[config.mk]
export PLATFORM = asap7
export DESIGN_NAME = traffic_controller
export DESIGN_NICKNAME = d
export VERILOG_FILES = /design/src/rtl/traffic_controller.sv
export SDC_FILE = /design/constraint.sdc
export NUM_CORES = 1
export LEC_CHECK = 0
export BUFFER_PORTS_ARGS = -buffer_cell BUFx2_ASAP7_75t_R
export CAP_MARGIN = 25
export CORE_MARGIN = 1
export CORE_UTILIZATION = 35
export CORNER = BC
export CTS_CLUSTER_SIZE = 12
export DETAILED_ROUTE_END_ITERATION = 12
export MAX_ROUTING_LAYER = M5
export PLACE_DENSITY_LB_ADDON = 0.1
export SLEW_MARGIN = 20
export SYNTH_ARGS = -nofsm -noshare
export SYNTH_HDL_FRONTEND = slang
export SYNTH_SLANG_ARGS = --single-unit
[constraint.sdc]
# times in ps, capacitances in fF
create_clock -name clk_i -period 240 [get_ports clk_i]
set_input_delay 24 -clock clk_i [delete_from_list [all_inputs] [get_ports clk_i]]
set_output_delay 24 -clock clk_i [all_outputs]
set_load 1 [all_outputs]
[src/rtl/traffic_controller.sv]
// Four-way junction phase sequencer: timed greens on an external tick, all-red clearance,
// round-robin lane selection that skips empty lanes, and an emergency all-red override.
module traffic_controller #(
  parameter int unsigned CNT_W        = 8,
  parameter int unsigned GREEN_TIME   = 20,
  parameter int unsigned YELLOW_TIME  = 4,
  parameter int unsigned ALL_RED_TIME = 2
) (
  input  logic             clk_i,
  input  logic             rst_i,
  input  logic             tick_i,
  input  logic [3:0]       car_present_i,
  input  logic             emergency_i,
  output logic [3:0]       state_o,
  output logic             almost_done_o,
  output logic [CNT_W-1:0] remaining_o
);

  if (GREEN_TIME < 2 || (GREEN_TIME >> CNT_W) != 0 || YELLOW_TIME < 1 ||
      YELLOW_TIME >= GREEN_TIME || ALL_RED_TIME < 1 || (ALL_RED_TIME >> CNT_W) != 0)
  begin : gen_bad_params
    $error("traffic_controller: parameter out of range");
  end

  localparam logic [CNT_W-1:0] GreenCnt  = CNT_W'(GREEN_TIME);
  localparam logic [CNT_W-1:0] YellowCnt = CNT_W'(YELLOW_TIME);
  localparam logic [CNT_W-1:0] RedCnt    = CNT_W'(ALL_RED_TIME);
  localparam logic [CNT_W-1:0] OneCnt    = CNT_W'(1);

  typedef enum logic [1:0] {StAllRed, StGreen, StEmerg} fsm_e;

  fsm_e             fsm_q;
  logic [3:0]       state_q;
  logic             almost_done_q;
  logic [CNT_W-1:0] remaining_q;
  logic [1:0]       last_lane_q;  // 0 = L1 .. 3 = L4
  logic [1:0]       next_lane;
  logic [CNT_W-1:0] remaining_dec;

  assign remaining_dec = remaining_q - OneCnt;

  // Descending scan so the nearest lane after last_lane_q wins; k=4 wraps to last_lane_q.
  always_comb begin
    next_lane = last_lane_q + 2'd1;
    for (int k = 4; k >= 1; k--) begin
      if (car_present_i[last_lane_q + 2'(k)]) begin
        next_lane = last_lane_q + 2'(k);
      end
    end
  end

  always_ff @(posedge clk_i or posedge rst_i) begin
    if (rst_i) begin
      fsm_q         <= StAllRed;
      state_q       <= 4'b0000;
      almost_done_q <= 1'b0;
      remaining_q   <= RedCnt;
      last_lane_q   <= 2'd3;
    end else if (emergency_i) begin
      fsm_q         <= StEmerg;
      state_q       <= 4'b0000;
      almost_done_q <= 1'b0;
      remaining_q   <= '0;
    end else begin
      unique case (fsm_q)
        StEmerg: begin
          fsm_q       <= StAllRed;
          remaining_q <= RedCnt;
        end
        StAllRed: begin
          if (tick_i) begin
            if (remaining_q == OneCnt) begin
              fsm_q         <= StGreen;
              state_q       <= 4'b0001 << next_lane;
              remaining_q   <= GreenCnt;
              almost_done_q <= 1'b0;
              last_lane_q   <= next_lane;
            end else begin
              remaining_q <= remaining_dec;
            end
          end
        end
        StGreen: begin
          if (tick_i) begin
            if (remaining_q == OneCnt) begin
              fsm_q         <= StAllRed;
              state_q       <= 4'b0000;
              remaining_q   <= RedCnt;
              almost_done_q <= 1'b0;
            end else begin
              remaining_q   <= remaining_dec;
              almost_done_q <= (remaining_dec <= YellowCnt);
            end
          end
        end
        default: begin
          fsm_q       <= StAllRed;
          state_q     <= 4'b0000;
          remaining_q <= RedCnt;
        end
      endcase
    end
  end

  assign state_o       = state_q;
  assign almost_done_o = almost_done_q;
  assign remaining_o   = remaining_q;

endmodule
==> impl_metrics.yaml, run 1 <==
routing:
  dr.first_iter.drc_count: 37
  drc: 0
  viasPerCell: 5.84
  wire_per_inst_um: 1.55
  vias: 1185
  first_pass_iters: 2
  drtAntennaViolNets: 0
  wirelength_um: 314
cts:
  cts_resized: 0
  clk_pin_slew_ps: 22
  cts-root-buf: "BUFx2"
  clkSinkCount: 17
  h-tree-depth: 1
  cts_tree: "done"
  cts_buffers: 3
  cts_setup_buffers: 0
  clk_path_buf_depth: 2
  clk_latency_ps: 33
sta:
  fin_crit_ps: 197
  hold_viol: 0
  hold_ws_ps: 4.16
  finalSetupViolations: 0
  rsz0062_at_grt: "no"
  period_share_pct: 81.9
  setup_tns_ps: 0
  slew_headroom_pct: 64.4
  worst_pin_slew_ps: 114
  maxSlewViolCount: 0
  finClkSkew_ps: 2.60
  max_freq_mhz: 5090
floorplanning:
  die_w_um: 8.82
  die_y_um: 8.82
  coreArea_um2: 43.7
  dieArea_um2: 77.8
  ios: 21
  initial_core_util_pct: 37.2
  num_rows: 24
critical_path:
  cp-start-kind: "flop"
  slowest_stage: "DFFASRHQNx1"
  cp_cell_sequence: "AND4x1 > AND5x2 > AOI21x1 > NOR2x1 > AO32x2"
  worstPathArrival_ps: 217
  critical_path.max_stage_delay_ps: 61
  crit_family: "simple AND/OR/NAND/NOR gates"
  cp-end-kind: "flop"
  rr_worst_depth: 5
  reg2reg_from: "remaining_o[3]"
  cp.depth: 5
  crit_type: "flop to flop"
  crit_start: "remaining_o[3]"
  critPathBufInv: 0
  cp_max_fo: 7
  cp.required_ps: 261
final_layout:
  fin_nets: 164
  syn2layout_area_growth_pct: 20.5
  antennaDiodeCount: 0
  layout-drive-gt1-share_pct: 35.5
synth:
  yosys.area.top_type: "DFFASRHQNx1"
  synth_area_um2: 16.3
  yosysTopAreaCellShare_pct: 39.6
  synth_ff_type: "DFFASRHQNx1"
  async_reset_ff_share_pct: 100
  syn_avg_cell_area_um2: 0.136
  syn_inst: 120
  synth_seq_cells: 17
  yosysMostFrequentCell: "INVx1"
  synth.area.top_cells: "DFFASRHQNx1 40%, INVx1 5.9%, OA21x2 5.0%"
  yosysSeqAreaShare_pct: 39.6
  synth_cell_types: 30
  synthTopCellsByCount: "22 x INVx1, 17 x DFFASRHQNx1, 9 x AND3x1, 8 x OA21x2"
  synth_warnings: 1
power_and_ir_drop:
  switching_share_pct: 36.9
  seq_power_share_pct: 40.3
  pwr_density_cell_mw_per_mm2: 12100
  p_int_mw: 0.150
  combPwrFrac_pct: 36.1
  p_switching_mw: 0.0876
  vdd_drop_max_mv: 1.85
  p_clk_share_pct: 23.7
  power.leakage_nw: 9.44
min_path:
  hold_depth: 2
  worstHoldStart: "emergency_i"
  hold_class: "input pin to flop"
grt:
  grt_first_pass_wirelength_um: 528
  grt_pass1_vias: 1154
  grt_usage_pct: 7.02
  grt_max_degree: 18
  grt_overflow: 0
job:
  maxCapViolations: 0
outcome:
  outcome: "completed"
place:
  numPortBuffers: 20
  hpwl_um: 248
  gp_congestion: 0.535
==> cell families after synthesis <==
| family | synth area share [%] |
|---|---|
| other cells | 0.269 |
| simple gates | 22.3 |
| flops | 39.6 |
| buf+inv | 9.50 |
| xor+xnor | 5.91 |
| compound gates | 22.4 |
==> power groups by stage <==
stage | sequential (mW) | combinational, mW | clock (mW)
after floorplan | 0.0907 | 0.0801 | 0
after CTS | 0.0955 | 0.0861 | 0.0577
after detailed placement | 0.0979 | 0.0854 | 0
after global placement | 0.0973 | 0.0851 | 0
after global routing | 0.0965 | 0.0903 | 0.0601
final | 0.0955 | 0.0856 | 0.0561
==> per-stage QoR <==
step,utilization (%),cell area [um^2],worst slack [ps],power [mW],instances
2_1_floorplan,-,17.0,57.2,0.171,136
4_1_cts,44.8,19.6,43.4,0.239,203
6_report,44.8,19.6,43.4,0.237,203
5_1_grt,44.8,19.6,39.0,0.247,203
3_5_place_dp,44.0,19.2,46.9,0.183,198
3_3_place_gp,44.0,19.2,46.2,0.182,198
==> sequential cells by signal, indices dropped and copies added, names as in the netlist <==
register / count
almost_done_o: 1
fsm_q: 2
last_lane_q: 2
remaining_o: 8
state_o: 4
==> area by class of cell <==
class                   count  area, um^2
clock buffers               4       0.292
multi-input cells          74        8.24
tie cells                  17       0.744
fillers                   254        24.1
flip-flops and latches     17        6.44
repair buffers             21        1.53
well taps                  48        1.40
inverters                  22       0.962
==> worst paths after layout <==
path	end	slack, ps
hold / removal	fsm_q[1]	4
hold reg to reg	state_o[0]	47
setup / recovery	state_o[2]	43
setup reg to reg	state_o[2]	43
min in group asynchronous	remaining_o[6]	14
max in group asynchronous	last_lane_q[1]	180
==> what timing repair did <==
item	in CTS	in global routing
hold buffers	1	0
endpoints found under the setup margin	0	0
endpoints found under the hold margin	2	0
==> placed cells by master, fill, tap and decap left out, drive strengths merged, types with 2 or more instances in the layout <==
cell type	n
AND3	9
OA21	8
AND5	3
TIEHI	17
AOI21	5
AND2	6
NAND3	2
OR3	3
OA211	3
XNOR2	5
DFFASRHQN	17
AO22	2
AO21	6
NAND2	4
AND4	2
INV	22
BUF	25
AO32	4
NOR2	6
==> layer usage <==
metal	GRT usage, %	share of wire, %	vias up	wire length, um
M6	-	0	0	0
M3	10.6	49	48	154
M7	-	0	-	0
M2	12.0	40	658	126
M4	1.38	5.7	15	18
M1	-	-	464	-
M5	2.39	4.5	0	14
(Power assumes the default switching activity.)
==> inputs of run 2 (changes only) <==
==> constraint.sdc (replaced) <==
# times in ps, capacitances in fF
create_clock -name clk_i -period 195 [get_ports clk_i]
set_input_delay 19.5 -clock clk_i [delete_from_list [all_inputs] [get_ports clk_i]]
set_output_delay 19.5 -clock clk_i [all_outputs]
set_load 1 [all_outputs]
==> run 2 against run 1 <==
Net effect: clock power increased by 80%; total power increased by 39%; non-clock buffer count increased by 10; via count increased by 4.8%.
==> impl_metrics.yaml, run 2 (same netlist as run 1, synthesis figures left out) <==
sta:
  worst_pin_slew_ps: 72.4
  max_freq_mhz: 5270
  maxSlewViolCount: 0
  setup_tns_ps: 0
  period_share_pct: 97.3
  fin_crit_ps: 190
  finClkSkew_ps: 3.29
  rsz0062_at_grt: "no"
  hold_viol: 0
  finalSetupViolations: 0
  slew_headroom_pct: 77.4
critical_path:
  cp-end-kind: "flop"
  critical_path.max_stage_delay_ps: 56
  cp_max_fo: 6
  crit_family: "simple AND/OR/NAND/NOR gates"
  critPathBufInv: 0
  crit_start: "remaining_o[3]"
  reg2reg_from: "remaining_o[3]"
  crit_type: "flop to flop"
  cp.required_ps: 217
  slowest_stage: "DFFASRHQNx1"
  cp_cell_sequence: "AND4x1 > AND5x2 > AOI21x1 > NOR2x1 > AO32x2"
  worstPathArrival_ps: 212
  cp-start-kind: "flop"
floorplanning:
  coreArea_um2: 43.7
  die_y_um: 8.82
  dieArea_um2: 77.8
  ios: 21
  die_w_um: 8.82
  num_rows: 24
  initial_core_util_pct: 37.2
place:
  gp_congestion: 0.536
  hpwl_um: 260
  place_area_um2: 19.9
  numPortBuffers: 20
cts:
  cts-root-buf: "BUFx2"
  cts_buffers: 3
  h-tree-depth: 1
  clkSinkCount: 17
  cts_tree: "done"
  clk_path_buf_depth: 2
  cts_resized: 0
  clk_latency_ps: 34
  clk_pin_slew_ps: 25
grt:
  grt_pass1_vias: 1132
  grt_overflow: 0
  grt_usage_pct: 7.18
  grt_first_pass_wirelength_um: 536
  grt_max_degree: 12
final_layout:
  final_common_cell: "BUFx2"
  largest_register_ffs: 8
  syn2layout_area_growth_pct: 26.7
  final_area_um2: 20.6
  multiInputGateArea_um2: 8.24
  final_util_pct: 47.1
  antennaDiodeCount: 0
  final_cell_mix: "26 x BUFx2, 22 x INVx1, 17 x DFFASRHQNx1, 17 x TIEHIx1, 9 x AND3x1"
  fin_nets: 174
  num-fill-cells: 248
  register_area_um2: 6.44
  layout-drive-gt1-share_pct: 39.4
routing:
  drc: 0
  vias: 1242
  m2_length_um: 133
  viasPerCell: 5.83
  first_pass_iters: 2
  dr.first_iter.drc_count: 26
  wire_per_inst_um: 1.55
  wl_m4_um: 19
  drtAntennaViolNets: 0
  wirelength_um: 330
  route.m3.wl_um: 164
power_and_ir_drop:
  power.leakage_nw: 10.7
  pwr_density_cell_mw_per_mm2: 16000
  vdd_drop_max_mv: 3.61
min_path:
  worstHoldStart: "emergency_i"
  hold_class: "input pin to flop"
job:
  maxCapViolations: 0
outcome:
  outcome: "completed"
run 2: cell count changes in the layout (fill, tap and decap cells not counted), sizes merged:
cell	before	now
BUF	25	35
run 2: layout make-up:
cell class,instances,share of cell area [%]
multi-input combinational,74,40.0
tie,17,3.61
inverter,22,4.67
timing repair buffer,31,11.5
clock buffer,4,2.19
sequential,17,31.3
tap,48,6.79
run 2: final timing paths:
path                             endpoint  slack, ps  depth (start not counted)
max reg2reg                    state_o[2]          5                          5
min in group asynchronous  remaining_o[5]          9                          3
max                            state_o[2]          5                          5
max in group asynchronous        fsm_q[0]        138                          4
min                        remaining_o[1]          2                          3
min reg2reg                    state_o[0]         48                          2
run 2: timing repair:
item	in CTS	in global routing
setup endpoints to repair	0	2
hold endpoints to repair	8	0
hold buffers	3	0
setup buffers	0	1
run 2: worst min-delay path, cell delays in order:
cell     delay [ps]
BUFx2            10
BUFx2            15
AOI21x1           6
run 2: stage by stage:
step / power [mW] / setup WS [ps] / cells / hold WS [ps]
floorplan: 0.210 / 12.2 / 136 / 13.5
global placement: 0.229 / 9.30 / 205 / 24.9
finish: 0.330 / 5.24 / 213 / 2.36
global route: 0.342 / 0.235 / 213 / 1.28
CTS: 0.331 / 3.00 / 212 / 2.57
detailed placement: 0.230 / 6.48 / 205 / 25.0
run 2: power breakdown:
group / switching [mW] / total, mW / leakage (nW) / internal (mW)
clock network: 0.0457 / 0.101 / 0.359 / 0.0554
logic: 0.0527 / 0.114 / 8.48 / 0.0611
registers: 0.0151 / 0.115 / 1.82 / 0.100
run 2: per-layer routing:
metal / vias to the layer above / part of all wire (%) / global-route usage, %
M1: 484 / - / -
M2: 699 / 40 / 12.0
M3: 44 / 50 / 10.8
M4: 15 / 5.8 / 1.60
M5: 0 / 3.9 / 2.51
M6: 0 / 0 / -
M7: - / 0 / -
==> inputs of run 3 (changes only) <==
==> constraint.sdc (replaced) <==
# times in ps, capacitances in fF
create_clock -name clk_i -period 195 [get_ports clk_i]
set_input_delay 39 -clock clk_i [delete_from_list [all_inputs] [get_ports clk_i]]
set_output_delay 39 -clock clk_i [all_outputs]
set_load 1 [all_outputs]
==> run 3 against run 2 <==
Net effect: critical path depth did not move; final area fell by 1.4%; fmax is 1.5% higher; highest routed layer unchanged.
==> impl_metrics.yaml, run 3 (same netlist as run 1, synthesis figures left out) <==
cts:
  cts_buffers: 3
  clk_pin_slew_ps: 21
  clk_path_buf_depth: 2
  clkSinkCount: 17
  cts-root-buf: "BUFx2"
  cts_resized: 0
  cts_tree: "done"
  clk_latency_ps: 33
  h-tree-depth: 1
grt:
  grt_usage_pct: 7.19
  grt_overflow: 0
  grt_max_degree: 12
  grt_pass1_vias: 1158
  grt_first_pass_wirelength_um: 535
final_layout:
  num-fill-cells: 236
  final_common_cell: "BUFx2"
  antennaDiodeCount: 0
  final_cells: 211
  register_area_um2: 6.44
  multiInputGateArea_um2: 8.24
  syn2layout_area_growth_pct: 24.9
  layout-drive-gt1-share_pct: 38.7
  final_cell_mix: "24 x BUFx2, 22 x INVx1, 17 x DFFASRHQNx1, 17 x TIEHIx1"
  fin_nets: 172
  largest_register_ffs: 8
floorplanning:
  die_y_um: 8.82
  initial_core_util_pct: 37.2
  dieArea_um2: 77.8
  die_w_um: 8.82
  coreArea_um2: 43.7
  num_rows: 24
  ios: 21
routing:
  vias: 1243
  dr.first_iter.drc_count: 20
  drc: 0
  wirelength_um: 328
  wire_per_inst_um: 1.55
  first_pass_iters: 3
  viasPerCell: 5.89
  drtAntennaViolNets: 0
sta:
  fin_ws_ps: 8.04
  fin_crit_ps: 187
  max_freq_mhz: 5350
  hold_viol: 0
  period_share_pct: 95.9
  worst_pin_slew_ps: 70.9
  finalSetupViolations: 0
  maxSlewViolCount: 0
  slew_headroom_pct: 77.9
  hold_ws_ps: 7.43
  setup_tns_ps: 0
  rsz0062_at_grt: "no"
  finClkSkew_ps: 2.26
critical_path:
  critical_path.max_stage_delay_ps: 56
  crit_type: "flop to flop"
  cp_cell_sequence: "AND4x1 > AND5x2 > AOI21x1 > NOR2x1 > AO32x2"
  slowest_stage: "DFFASRHQNx1"
  cp.required_ps: 215
  cp_max_fo: 6
  cp-start-kind: "flop"
  cp-end-kind: "flop"
  worstPathArrival_ps: 207
min_path:
  hold_class: "input pin to flop"
job:
  maxCapViolations: 0
outcome:
  outcome: "completed"
place:
  pre_cts_ws_ps: 5.58
  hpwl_um: 265
  numPortBuffers: 20
  dp_cells: 206
  gp_congestion: 0.534
power_and_ir_drop:
  pwr_density_cell_mw_per_mm2: 14600
  vdd_drop_max_mv: 2.23
  power.leakage_nw: 10.4
==> run 3: cell type report <==
type / count / area share [%]
well taps: 48 / 6.89
flip-flops and latches: 17 / 31.7
clock buffers: 4 / 1.43
multi-input cells: 74 / 40.5
tie cells: 17 / 3.66
inverters: 22 / 4.73
repair buffers: 29 / 11.0
==> run 3: routing by layer <==
layer | vias to the layer above | wire [um] | track usage [%]
M7 | - | 0 | -
M6 | 0 | 0 | -
M5 | 0 | 15 | 2.73
M4 | 18 | 21 | 1.49
M3 | 58 | 159 | 10.9
M2 | 687 | 131 | 11.9
M1 | 480 | - | -
==> run 3: repair_timing <==
action	CTS	global route
setup buffers	0	1
endpoints found under the setup margin	0	2
hold buffers	0	0
==> run 3: per-stage QoR <==
stage	cell area [um^2]	utilization [%]	power, mW
6_report	20.3	46.5	0.296
5_1_grt	20.3	46.5	0.309
4_1_cts	20.2	46.3	0.299
3_5_place_dp	19.9	45.6	0.231
3_3_place_gp	19.9	45.6	0.230
2_1_floorplan	17.0	-	0.210
==> run 3: power by group <==
part	internal, mW	switching (mW)	total, mW
logic	0.0606	0.0531	0.114
clock network	0.0274	0.0404	0.0678
registers	0.100	0.0146	0.115
total	0.188	0.108	0.296
==> run 3: path summary, 6_finish.rpt <==
check	start	to	slack, ps	depth (start not counted)
max in group asynchronous	rst_i	fsm_q[1]	129	3
setup reg to reg	remaining_o[4]	state_o[2]	8	5
hold / removal	emergency_i	fsm_q[1]	7	1
hold reg to reg	state_o[0]	state_o[0]	47	2
setup / recovery	remaining_o[4]	state_o[2]	8	5
min in group asynchronous	rst_i	remaining_o[5]	17	2
==> run 3: worst max-delay path, delay by kind of cell, from the launching register on <==
kind | cells | cell delay, ps
compound gates | 2 | 38
flops | 1 | 56
simple gates | 3 | 79
